<file path="config.mk">
export PLATFORM = ihp-sg13g2
export DESIGN_NAME = execute_store_data_buffer
export DESIGN_NICKNAME = d
export VERILOG_FILES = /design/src/rtl/execute_store_data_buffer.sv
export SDC_FILE = /design/constraint.sdc
export NUM_CORES = 1
export LEC_CHECK = 0
export BUFFER_PORTS_ARGS = -buffer_cell sg13g2_buf_4
export CAP_MARGIN = 20
export CORE_UTILIZATION = 45
export CTS_CLUSTER_DIAMETER = 150
export CTS_CLUSTER_SIZE = 6
export DETAILED_ROUTE_END_ITERATION = 10
export GPL_TIMING_DRIVEN = 0
export PLACE_DENSITY = 0.72
export SLEW_MARGIN = 40
export SYNTH_ARGS = -nofsm -noshare
export SYNTH_HDL_FRONTEND = slang
export SYNTH_SLANG_ARGS = --single-unit
</file>
<file path="constraint.sdc">
create_clock -name iCLOCK -period 1.4 [get_ports iCLOCK]
set_input_delay 0.28 -clock iCLOCK [delete_from_list [all_inputs] [get_ports iCLOCK]]
set_output_delay 0.28 -clock iCLOCK [all_outputs]
set_load 0.1 [all_outputs]
</file>
<file path="src/rtl/execute_store_data_buffer.sv">
// execute_store_data_buffer
//   Turns execute-stage stores (byte address, right-justified register data,
//   size) into word-aligned memory writes with a big-endian byte mask, and
//   queues them in a small FIFO. The FIFO drains to the data-memory port
//   through a req/busy handshake, so execute is not stalled by a busy port.
//
//   Optional feature: define EXECUTE_STORE_MISALIGN_FAULT_EN to reject
//   misaligned half/word stores and pulse oFAULT_MISALIGN. When the macro is
//   undefined, misaligned stores are truncated to their natural alignment.
//
// Ports
//   iCLOCK, inRESET (async, active low), iRESET_SYNC (sync clear)
//   iEXE_VALID/oEXE_BUSY         : store request / FIFO full
//   iEXE_ADDR/DATA/SIZE          : store address, data, size (0=B 1=H 2,3=W)
//   oMEM_REQ/iMEM_BUSY           : head valid / memory stall
//   oMEM_ADDR/MASK/DATA          : head entry, zero when oMEM_REQ=0
//   oEMPTY                       : FIFO empty
//   oFAULT_MISALIGN              : one-cycle misalign pulse (feature only)
module execute_store_data_buffer #(
    parameter int P_DEPTH = 2
) (
    input  logic        iCLOCK,
    input  logic        inRESET,
    input  logic        iRESET_SYNC,
    input  logic        iEXE_VALID,
    output logic        oEXE_BUSY,
    input  logic [31:0] iEXE_ADDR,
    input  logic [31:0] iEXE_DATA,
    input  logic [1:0]  iEXE_SIZE,
    output logic        oMEM_REQ,
    input  logic        iMEM_BUSY,
    output logic [31:0] oMEM_ADDR,
    output logic [3:0]  oMEM_MASK,
    output logic [31:0] oMEM_DATA,
    output logic        oEMPTY,
    output logic        oFAULT_MISALIGN
);
    localparam int PW = (P_DEPTH > 1) ? $clog2(P_DEPTH) : 1;
    localparam int CW = PW + 1;

    typedef struct packed {
        logic [29:0] addr;
        logic [3:0]  mask;
        logic [31:0] data;
    } entry_t;

    entry_t          mem [P_DEPTH];
    logic [PW-1:0]   wr_ptr;
    logic [PW-1:0]   rd_ptr;
    logic [CW-1:0]   count;
    entry_t          enc;
    logic            enq;
    logic            deq;

    assign oEXE_BUSY = (count == CW'(P_DEPTH));
    assign oMEM_REQ  = (count != '0);
    assign oEMPTY    = (count == '0);

    // Lane encode: offset 0 is the most significant byte of the word.
    always_comb begin
        enc      = '0;
        enc.addr = iEXE_ADDR[31:2];
        case (iEXE_SIZE)
            2'd0: begin
                enc.mask = 4'b0001 << iEXE_ADDR[1:0];
                enc.data = {iEXE_DATA[7:0], 24'h0} >> {iEXE_ADDR[1:0], 3'b000};
            end
            2'd1: begin
                if (iEXE_ADDR[1]) begin
                    enc.mask = 4'b1100;
                    enc.data = {16'h0, iEXE_DATA[15:0]};
                end else begin
                    enc.mask = 4'b0011;
                    enc.data = {iEXE_DATA[15:0], 16'h0};
                end
            end
            default: begin
                enc.mask = 4'b1111;
                enc.data = iEXE_DATA;
            end
        endcase
    end

`ifdef EXECUTE_STORE_MISALIGN_FAULT_EN
    logic misalign;
    logic fault_q;

    assign misalign = ((iEXE_SIZE == 2'd1) && iEXE_ADDR[0]) ||
                      (iEXE_SIZE[1] && (iEXE_ADDR[1:0] != 2'b00));
    assign enq      = iEXE_VALID && !oEXE_BUSY && !misalign;
    assign oFAULT_MISALIGN = fault_q;

    always_ff @(posedge iCLOCK or negedge inRESET) begin
        if (!inRESET)         fault_q <= 1'b0;
        else if (iRESET_SYNC) fault_q <= 1'b0;
        else                  fault_q <= iEXE_VALID && !oEXE_BUSY && misalign;
    end
`else
    assign enq             = iEXE_VALID && !oEXE_BUSY;
    assign oFAULT_MISALIGN = 1'b0;
`endif

    assign deq = oMEM_REQ && !iMEM_BUSY;

    always_ff @(posedge iCLOCK or negedge inRESET) begin
        if (!inRESET) begin
            wr_ptr <= '0;
            rd_ptr <= '0;
            count  <= '0;
            for (int i = 0; i < P_DEPTH; i++) mem[i] <= '0;
        end else if (iRESET_SYNC) begin
            wr_ptr <= '0;
            rd_ptr <= '0;
            count  <= '0;
            for (int i = 0; i < P_DEPTH; i++) mem[i] <= '0;
        end else begin
            if (enq) begin
                mem[wr_ptr] <= enc;
                wr_ptr      <= (wr_ptr == PW'(P_DEPTH - 1)) ? '0 : wr_ptr + 1'b1;
            end
            if (deq)
                rd_ptr <= (rd_ptr == PW'(P_DEPTH - 1)) ? '0 : rd_ptr + 1'b1;
            case ({enq, deq})
                2'b10:   count <= count + 1'b1;
                2'b01:   count <= count - 1'b1;
                default: count <= count;
            endcase
        end
    end

    // Head fields are forced to zero whenever nothing is requested.
    always_comb begin
        oMEM_ADDR = '0;
        oMEM_MASK = '0;
        oMEM_DATA = '0;
        if (oMEM_REQ) begin
            oMEM_ADDR = {mem[rd_ptr].addr, 2'b00};
            oMEM_MASK = mem[rd_ptr].mask;
            oMEM_DATA = mem[rd_ptr].data;
        end
    end
endmodule

</file>
## Word-level counts from Yosys, hierarchy flattened

Index checks and enable logic that the tools add are counted.

| operators by class | value |
|---|---|
| order comparisons | 3 |
| $add $sub $neg | 4 |
| bitwise logic cells | 2 |
| multiplexer cells | 21 |
| eq/ne operators | 4 |
| reductions and logical operators | 11 |
| shift operators | 2 |

Operators with widths:

| operator | number |
|---|---|
| $mux 132 | 2 |
| $mux 66 | 4 |
| $bwmux 132 | 1 |
| $pmux 36 s2 | 1 |
| $demux 66 s1 | 1 |
| $mux 32 | 2 |
| $mux 36 | 1 |
| $shr 32x5->32 | 1 |
| $mux 1 | 6 |
| $reduce_bool 2->1 | 3 |
| $eq 2x1->1 const B | 2 |
| $eq 2x2->1 const B | 2 |
| $ge 2x2->1 const B | 2 |
| $logic_not 2->1 | 2 |
| $mux 4 | 1 |
| $not 1->2 | 2 |
| $pmux 2 s2 | 1 |
| $shl 1x2->4 const A | 1 |
| $logic_and 1x1->1 | 3 |
| $reduce_bool 3->1 | 1 |
| $add 1x1->1 const B | 2 |
| $add 2x1->2 const B | 1 |
| $logic_not 1->1 | 2 |
| $lt 2x1->1 const B | 1 |
| 2 further kinds | 2 |

| storage, ports and cells | value |
|---|---|
| bits of input ports | 71 |
| flip-flop bits (word level) | 136 |

## Depth between registers and ports, before layout

Gate-level depths: netlist of the first run.

| logic depth | value |
|---|---|
| word-level depth | 8 |
| depth in mapped cells | 7 |
| depth with buffers taken out | 5 |

## Least setup slack after synthesis of the first run

No wires, ideal clock.

| timing | value |
|---|---|
| kind | reg-to-output |
| start | reg count[1] |
| end | out oMEM_ADDR[2] |
| path slack | -0.779 ns |
| data required time | 1.120 ns |
| arrival | 1.899 ns |
| cell stages (with the launch flop) | 6 |
| buffers on the path | 2 |
| path through | dfrbpq_1 or2_2 buf_1 inv_2 buf_1 a21oi_1 |

| between the ends | value |
|---|---|
| cells in the longest elaborated chain, start to end | 2 |

RTL lines:

| item | RTL line | text |
|---|---|---|
| start, declared | 50 | `logic [CW-1:0] count;` |
| start signal, assigned | 124 | `2'b10: count <= count + 1'b1;` |
| start signal, assigned | 125 | `2'b01: count <= count - 1'b1;` |
| start signal, assigned | 126 | `default: count <= count;` |
| $reduce_bool 2->1 | 56 | `assign oMEM_REQ = (count != '0);` |
| net oMEM_REQ | 30 | `output logic oMEM_REQ,` |
| $mux 32 | 136 | `if (oMEM_REQ) begin` |
| end, declared | 32 | `output logic [31:0] oMEM_ADDR,` |

The timed path passes the listed nets, and every way through them passes these cells.

## Final worst setup path of the first run

| timing | value |
|---|---|
| start | reg rd_ptr |
| end | out oMEM_ADDR[16] |

| between the ends | value |
|---|---|
| cells in the longest elaborated chain, start to end | 5 |

RTL lines:

| item | RTL line | text |
|---|---|---|
| start, declared | 49 | `logic [PW-1:0] rd_ptr;` |
| start signal, assigned | 122 | `rd_ptr <= (rd_ptr == PW'(P_DEPTH - 1)) ? '0 : rd_ptr + 1'b1;` |
| $not 1->2 (not written as such) | 137 | `oMEM_ADDR = {mem[rd_ptr].addr, 2'b00};` |
| $mux 66 (3 in a row) | -- |  |
| $mux 32 | 136 |  |

Every way passes these cells. The select of a mux whose other input is x is not followed.

==> impl_metrics.yaml, run 1 <==
drt:
  wl_metal2_mm: 19.0
  metal4_length_mm: 1.10
  drtIter0Drc: 423
  vias: 7007
  drc: 0
  drt-pass1-iter-count: 4
  vias_per_cell: 6.09
  wl_metal3_mm: 15.0
  top_layer_used: "Metal5"
  drtAntennaViolNets: 0
  postRouteWirelength_mm: 35.1
  wire_per_inst_um: 30.5
die:
  nWellTaps: 0
  dieWidth_um: 205
  dieArea_um2: 42100
  start_util: 0.462
  pin_count: 143
  rows: 44
  coreArea_um2: 28200
  die_y_um: 205
timing:
  hold_violations: 0
  period_minus_slack_ps: 1530
  setup_viol: 64
  fin_skew_ps: 5.18
  max-slew-margin-rel: 0.875
  fin_crit_sh: 1.09
  max_freq_ghz: 0.655
  drv_fanout: 1
  slew_viol_final: 0
  rsz0062_at_grt: "true"
  worstMarginPinSlew_ps: 314
  tns_ps: -4950
  fin_ws_ps: -126
yosys:
  syn_area_per_cell_um2: 15.3
  ys_types: 34
  syn_area_um2: 13000
  ys_ff_latch: 136
  yosysSeqAreaShare: 0.512
  yosysWarnings: 1
  synth_top_cell_by_area: "dfrbpq_1"
  netlist.area_leader.share: 0.512
  syn_inst: 852
  synth_area_leaders: "dfrbpq_1 51%, o21ai_1 8.4%, nand2_1 6.9%"
  synthTopCellsByCount: "136 x dfrbpq_1, 124 x nand2_1, 120 x o21ai_1, 73 x a21oi_1, 71 x inv_1"
  synth.most_common_cell: "dfrbpq_1"
  synth_ff_type: "dfrbpq_1"
clocking:
  clkSinkCount: 136
  cts.path.max_buffers: 3
  path_clk_slew_ps: 30
  h-tree-depth: 5
  clock_latency_ps: 370
  ctsHoldBuffers: 0
  clock_tree.root_cell: "buf_8"
  cts_tree: "built"
  cts-buffers-inserted: 49
global_route:
  grt_usage: 0.111
  grt_pass1_vias: 7277
  grt_max_degree: 17
  gr-total-overflow: 0
  antenna_found_initial: 0
  grt_pass1_wl_mm: 52.6
run_status:
  status: "finished, violations left"
  failed_checks: "fanout limit, setup timing"
power_and_ir_drop:
  powerDensity_nw_per_um2: 615
  switchingPower_mw: 2.39
  p_sw_frac: 0.199
  leakage_nw: 749
  ir_drop_v: 0.0193
  p_int_mw: 9.66
  clockPowerShare: 0.404
  power_frac_seq: 0.462
  p_comb_frac: 0.133
  total_power_mw: 12.0
finish:
  fin_nets: 1216
  design_area_um2: 19600
  area_growth_pct: 50.4
  drive_gt1_frac: 0.357
  antennaDiodeCount: 0
setup_path:
  critPathArrivalTime_ps: 1250
  end_kind: "output pin"
  cp-start-kind: "flip-flop"
  required_ps: 1120
  critPathMaxFanout: 8
  crit_type: "reg -> out"
min_path:
  hp-class: "in -> reg"
place:
  port_buffers: 136
  dp_hpwl_mm: 25.9
  placed_area_um2: 16000
  place.gp.congestion: 0.537
flow_run:
  max_cap_viol_count: 0
==> kinds of logic after synthesis <==
group / share of synthesized area
compound gates: 0.175
xor+xnor: 0.00111
buf+inv: 0.0964
flops: 0.512
mux: 0.00139
other cells: 0.000557
simple gates: 0.214
==> state kept, by name, indices dropped and copies added, names as in the netlist <==
| register | flops |
|---|---|
| mem | 132 |
| wr_ptr | 1 |
| count | 2 |
| rd_ptr | 1 |
==> stage by stage <==
stage / worst slack, ps / utilization / cells / hold slack (ps)
5_1_grt: -196 / 0.695 / 1151 / 45.5
2_1_floorplan: 52.2 / - / 854 / 273
3_3_place_gp: -118 / 0.547 / 990 / 281
3_5_place_dp: -432 / 0.568 / 1073 / 286
6_report: -126 / 0.695 / 1151 / 72.4
4_1_cts: -139 / 0.681 / 1143 / 49.1
==> power by group through the flow <==
stage	logic (mW)	registers, mW	clock network [mW]
final	1.61	5.57	4.87
after global routing	1.70	5.58	5.07
after CTS	1.51	5.57	4.86
after detailed placement	1.23	5.60	0
after global placement	1.15	5.60	0
after floorplan	0.745	5.59	0
==> worst max-delay path, stage by stage, from the launching register on <==
cell and delay (ps):
dfrbpq_2 210, buf_8 90, buf_16 80, buf_4 110, buf_8 90, nand2_2 60, a21oi_2 110, buf_8 130
==> timing repair <==
action | CTS | global route
setup endpoints to repair | 111 | 147
setup buffers | 15 | 11
resized for setup | 201 | 52
pin swaps | 35 | 26
==> layer usage <==
layer,up-vias,track usage
Metal1,3520,-
Metal2,3317,0.276
Metal3,168,0.172
Metal4,2,0.00624
Metal5,-,0
==> final timing paths <==
check / endpoint / slack [ps] / cells past startpoint / from
setup / recovery: oMEM_ADDR[16] / -130 / 7 / rd_ptr
hold / removal: mem[127] / 70 / 3 / iEXE_ADDR[27]
setup reg to reg: mem[57] / 70 / 10 / count[0]
hold reg to reg: mem[29] / 290 / 2 / mem[29]
max in group asynchronous: mem[90] / 160 / 6 / inRESET
min in group asynchronous: mem[67] / 420 / 3 / inRESET
==> cells in the final DEF (no fill, tap or decap), types with 9 or more instances in the layout <==
cell / synthesis / final
buf_16: 0 / 33
nand2_2: 5 / 32
inv_1: 71 / 79
and2_1: 21 / 21
o21ai_1: 120 / 120
nor2_1: 19 / 19
nand3_1: 55 / 55
buf_2: 26 / 34
buf_1: 30 / 70
a221oi_1: 16 / 16
a21o_1: 16 / 16
dfrbpq_1: 136 / 133
buf_4: 11 / 93
buf_8: 9 / 135
nor3_1: 13 / 13
nand2_1: 124 / 97
a22oi_1: 9 / 9
a21oi_2: 0 / 66
nand2b_1: 67 / 65
nor2b_1: 10 / 10
==> cell type report <==
| type | instances | area [µm²] |
|---|---|---|
| Fill cell | 1258 | 8590 |
| Inverter | 76 | 441 |
| Multi-Input combinational cell | 563 | 5570 |
| Buffer | 74 | 1180 |
| Timing Repair Buffer | 242 | 4160 |
| Clock buffer | 49 | 1500 |
| Clock inverter | 8 | 43.5 |
| Sequential cell | 136 | 6670 |
| Tie cell | 3 | 21.8 |
Note: power is estimated with default switching activity, not from simulation.
==> run 2: changes to the inputs <==
- RECOVER_POWER: default -> 50
==> impl_metrics.yaml, run 2 (synthesized netlist as in run 1, its figures left out) <==
power_and_ir_drop:
  p_sw_frac: 0.199
  p_comb_frac: 0.133
  p_int_mw: 9.65
  leakage_nw: 749
  power_frac_seq: 0.462
  clockPowerShare: 0.404
  powerDensity_nw_per_um2: 615
  ir_drop_v: 0.0193
  switchingPower_mw: 2.39
timing:
  tns_ps: -4950
  fin_crit_sh: 1.09
  max-slew-margin-rel: 0.875
  rsz0062_at_grt: "true"
  max_freq_ghz: 0.655
  period_minus_slack_ps: 1530
  hold_violations: 0
  fin_ws_ps: -126
  setup_viol: 64
  drv_fanout: 1
  slew_viol_final: 0
  worst_hold_slack_ps: 72.4
  worstMarginPinSlew_ps: 314
  fin_skew_ps: 5.18
run_status:
  failed_checks: "fanout limit, setup timing"
  status: "finished, violations left"
clocking:
  clock_tree.root_cell: "buf_8"
  ctsHoldBuffers: 0
  cts-buffers-inserted: 49
  clkSinkCount: 136
  path_clk_slew_ps: 30
  clock_latency_ps: 370
  cts_tree: "built"
  h-tree-depth: 5
  cts.path.max_buffers: 3
drt:
  vias_per_cell: 6.09
  wl_metal3_mm: 15.0
  wire_per_inst_um: 30.5
  drtAntennaViolNets: 0
  wl_metal2_mm: 19.0
  vias: 7011
  metal4_length_mm: 1.11
  drt-pass1-iter-count: 4
  drc: 0
  top_layer_used: "Metal5"
  drtIter0Drc: 423
  postRouteWirelength_mm: 35.1
finish:
  area_growth_pct: 50.4
  multi_input_area_um2: 5570
  top_regs: "mem (132), count (2)"
  fill_cells: 1258
  final_cells: 1151
  drive_gt1_frac: 0.356
  regArea_um2: 6670
  antennaDiodeCount: 0
  largest_reg_flops: 132
  fin_nets: 1216
  layout_commonest_cell: "buf_8"
  largest_register: "mem"
  most-common-layout-cells: "135 x buf_8, 133 x dfrbpq_1, 120 x o21ai_1"
die:
  nWellTaps: 0
  rows: 44
  dieArea_um2: 42100
  start_util: 0.462
  pin_count: 143
  dieWidth_um: 205
  die_y_um: 205
  coreArea_um2: 28200
setup_path:
  critical-path-top-delay-family: "buffers and inverters"
  required_ps: 1120
  r2r_start: "count[0]"
  cp.buffers_inverters: 5
  slowest_stage: "dfrbpq_2"
  crit_type: "reg -> out"
  cp_common_cell: "buf_8"
  slowest_delay_ps: 210
  critPathArrivalTime_ps: 1250
  cp-start-kind: "flip-flop"
  end_kind: "output pin"
  timing.rr.end: "mem[57]"
  critPathMaxFanout: 8
  crit_start: "rd_ptr"
  reg2regPathDepth: 10
  crit_chain: "buf_8 > buf_16 > buf_4 > buf_8 > nand2_2 > a21oi_2 > buf_8"
  crit_path_end: "oMEM_ADDR[16]"
  timing.reg2reg.setup_slack_ps: 70
  crit_cells: 7
place:
  placedCellCount: 1073
  place.gp.congestion: 0.537
  port_buffers: 136
  dp_hpwl_mm: 25.9
flow_run:
  max_cap_viol_count: 0
global_route:
  grt_max_degree: 17
  grt_pass1_wl_mm: 52.6
  gr-total-overflow: 0
  antenna_found_initial: 0
  grt_usage: 0.111
  grt_pass1_vias: 7277
min_path:
  hp-class: "in -> reg"
## run 2: worst min path at each step
stage               endpoint  cells after the start     startpoint  slack, ps
finish              mem[127]                      3  iEXE_ADDR[27]         70
global route         mem[44]                      3  iEXE_ADDR[10]         50
CTS                   rd_ptr                      2    iRESET_SYNC         50
detailed placement   mem[29]                      2        mem[29]        290
global placement     mem[27]                      2        mem[27]        280
floorplan            mem[10]                      2        mem[10]        270
## run 2: worst reg2reg max path, stage by stage (launching register included)
cell	delay, ps
dfrbpq_2	180
buf_1	100
nand2b_2	140
nand3_1	160
buf_8	120
buf_4	100
nand2_2	40
buf_4	110
buf_8	80
buf_4	110
o21ai_1	80
## run 2: layer usage
| metal | GRT usage | up-vias |
|---|---|---|
| Metal2 | 0.276 | 3319 |
| Metal5 | 0 | - |
| Metal3 | 0.172 | 170 |
| Metal1 | - | 3520 |
| Metal4 | 0.00624 | 2 |
## run 2: metrics by stage
step            util  setup WS [ps]  area [µm²]  power, mW
5_1_grt        0.695           -196       19600       12.4
6_report       0.695           -126       19600       12.0
2_1_floorplan      -           52.2       13400       6.33
4_1_cts        0.681           -139       19200       11.9
3_5_place_dp   0.568           -432       16000       6.83
3_3_place_gp   0.547           -118       15400       6.75
## run 2: layout make-up
type / instances / share of cell area
tie cells: 3 / 0.00111
flip-flops and latches: 136 / 0.340
plain buffers: 74 / 0.0603
clock inverters: 8 / 0.00222
multi-input cells: 563 / 0.284
clock buffers: 49 / 0.0768
repair buffers: 242 / 0.212
inverters: 76 / 0.0225
## run 2: power groups by stage
stage / Combinational (mW) / Clock, mW / Sequential [mW]
6_report: 1.61 / 4.87 / 5.57
5_1_grt: 1.70 / 5.07 / 5.58
4_1_cts: 1.51 / 4.86 / 5.57
3_5_place_dp: 1.23 / 0 / 5.60
3_3_place_gp: 1.15 / 0 / 5.60
2_1_floorplan: 0.745 / 0 / 5.59
## run 2: repair_timing
item	4_1_cts	5_1_grt
cloned	0	0
pin swaps	35	26
setup buffers	15	11
resized for setup	201	52
setup endpoints to repair	111	147
==> run 3: changes to the inputs <==
- ABC_AREA: default -> 1
==> impl_metrics.yaml, run 3 <==
setup_path:
  critPathArrivalTime_ps: 1780
  cp-start-kind: "flip-flop"
  crit_start: "count[0]"
  required_ps: 1620
  r2r_start: "count[0]"
  critPathMaxFanout: 8
  end_kind: "flip-flop"
  crit_type: "reg -> reg"
min_path:
  hp-class: "in -> reg"
  hp-start: "iEXE_ADDR[4]"
clocking:
  cts-buffers-inserted: 49
  clock_latency_ps: 370
  clock_tree.root_cell: "buf_8"
  cts_tree: "built"
  path_clk_slew_ps: 30
  clkSinkCount: 136
  ctsHoldBuffers: 0
  h-tree-depth: 5
  cts.path.max_buffers: 3
global_route:
  grt_usage: 0.109
  antenna_found_initial: 0
  grt_max_degree: 17
  grt_pass1_vias: 7049
  grt_pass1_wl_mm: 50.9
  gr-total-overflow: 0
die:
  nWellTaps: 0
  dieWidth_um: 204
  start_util: 0.460
  die_y_um: 204
  dieArea_um2: 41800
  coreArea_um2: 28100
  pin_count: 143
  rows: 44
power_and_ir_drop:
  leakage_nw: 764
  ir_drop_v: 0.0141
  powerDensity_nw_per_um2: 950
timing:
  rsz0062_at_grt: "true"
  slew_viol_final: 0
  fin_crit_sh: 1.11
  worst_hold_slack_ps: 76.5
  fin_skew_ps: 4.71
  setup_viol: 106
  fin_ws_ps: -158
  worstMarginPinSlew_ps: 261
  drv_fanout: 1
  hold_violations: 0
  max_freq_ghz: 0.642
  period_minus_slack_ps: 1560
  max-slew-margin-rel: 0.896
finish:
  fin_nets: 1206
  top_regs: "mem (132), count (2)"
  design_area_um2: 19300
  largest_reg_flops: 132
  largest_register: "mem"
  most-common-layout-cells: "192 x o21ai_1, 145 x nand2_1, 144 x inv_1"
  finish.utilization: 0.688
  area_growth_pct: 49.6
  drive_gt1_frac: 0.360
  fill_cells: 1297
  layout_commonest_cell: "o21ai_1"
  antennaDiodeCount: 0
  final_cells: 1142
drt:
  drtIter0Drc: 394
  postRouteWirelength_mm: 34.1
  wire_per_inst_um: 29.9
  drc: 0
  drt-pass1-iter-count: 4
  vias: 6685
  vias_per_cell: 5.85
  drtAntennaViolNets: 0
yosys:
  syn_area_um2: 12900
  synth.most_common_cell: "o21ai_1"
  syn_area_per_cell_um2: 15.3
  synthTopCellsByCount: "192 x o21ai_1, 144 x nand2_1, 136 x dfrbpq_1, 136 x inv_1, 69 x a21oi_1"
  netlist.area_leader.share: 0.516
  ys_types: 24
  syn_inst: 845
  synth_area_leaders: "dfrbpq_1 52%, o21ai_1 13%, nand2_1 8.1%"
  ys_ff_latch: 136
  yosysWarnings: 1
  yosysSeqAreaShare: 0.516
  synth_top_cell_by_area: "dfrbpq_1"
  synth_ff_type: "dfrbpq_1"
place:
  placed_area_um2: 15900
  dp_hpwl_mm: 24.9
  place.gp.congestion: 0.483
  placedCellCount: 1062
  port_buffers: 139
flow_run:
  max_cap_viol_count: 0
run_status:
  failed_checks: "fanout limit, setup timing"
  status: "finished, violations left"
-- run 3: cell count changes after synthesis, moves of 20 or more --
cell,change
nand2_2,+46
o21ai_1,+72
nand2_1,+20
and2_1,-21
nand3_1,-30
inv_1,+65
nand2b_1,-67
-- run 3: what timing repair did --
| action | 4_1_cts | 5_1_grt |
|---|---|---|
| gates cloned | 0 | 0 |
| pin swaps | 11 | 9 |
| gates resized for setup | 191 | 19 |
| setup endpoints to repair | 68 | 85 |
| setup buffers | 16 | 8 |
-- run 3: cell families after synthesis --
group,count (synthesis),share of synthesized area
other,1,0.000562
AO/OA/AOI/OAI,273,0.194
buffers and inverters,200,0.136
flip-flops,136,0.516
AND/OR/NAND/NOR,235,0.154
-- run 3: path summary, 6_finish.rpt --
check	to	slack, ps	cells after the start
hold / removal	mem[104]	80	3
min in group asynchronous	mem[92]	540	3
setup / recovery	mem[130]	-160	11
max in group asynchronous	mem[37]	40	6
setup reg to reg	mem[130]	-160	11
hold reg to reg	mem[5]	290	2
-- run 3: critical path: stages, from the launching register on --
cell and delay [ps]:
dfrbpq_2 190, buf_1 130, inv_4 40, nand2_2 30, nand2_1 170, inv_4 50
nor2_2 50, nor2_2 40, buf_2 200, buf_8 130, buf_1 210, o21ai_1 160
-- run 3: stage by stage --
step,setup slack [ps],power (mW),setup TNS (ps)
floorplan,-104,9.92,-890
global placement,-54.8,11.4,-2620
detailed placement,-385,11.6,-26750
CTS,-156,18.2,-7050
global route,-226,18.9,-21400
finish,-158,18.4,-8770
-- run 3: metal layers --
layer / GRT usage / routed length [µm] / vias to the layer above
Metal5: 0 / 0 / -
Metal4: 0.00309 / 1140 / 0
Metal3: 0.173 / 15000 / 152
Metal2: 0.269 / 18000 / 3134
Metal1: - / - / 3399
-- run 3: area by class of cell --
type | instances | area [µm²] | share of cell area
multi-input cells | 508 | 4840 | 0.250
repair buffers | 238 | 4120 | 0.213
flip-flops and latches | 136 | 6670 | 0.345
clock inverters | 8 | 43.5 | 0.00225
inverters | 144 | 875 | 0.0452
clock buffers | 50 | 1510 | 0.0782
tie cells | 3 | 21.8 | 0.00113
plain buffers | 55 | 1260 | 0.0649
-- run 3: report_power, final --
group          switching [mW]  total, mW  internal [mW]
logic                    4.23       7.39           3.15
clock network            1.47       4.88           3.41
registers               0.155       6.09           5.94
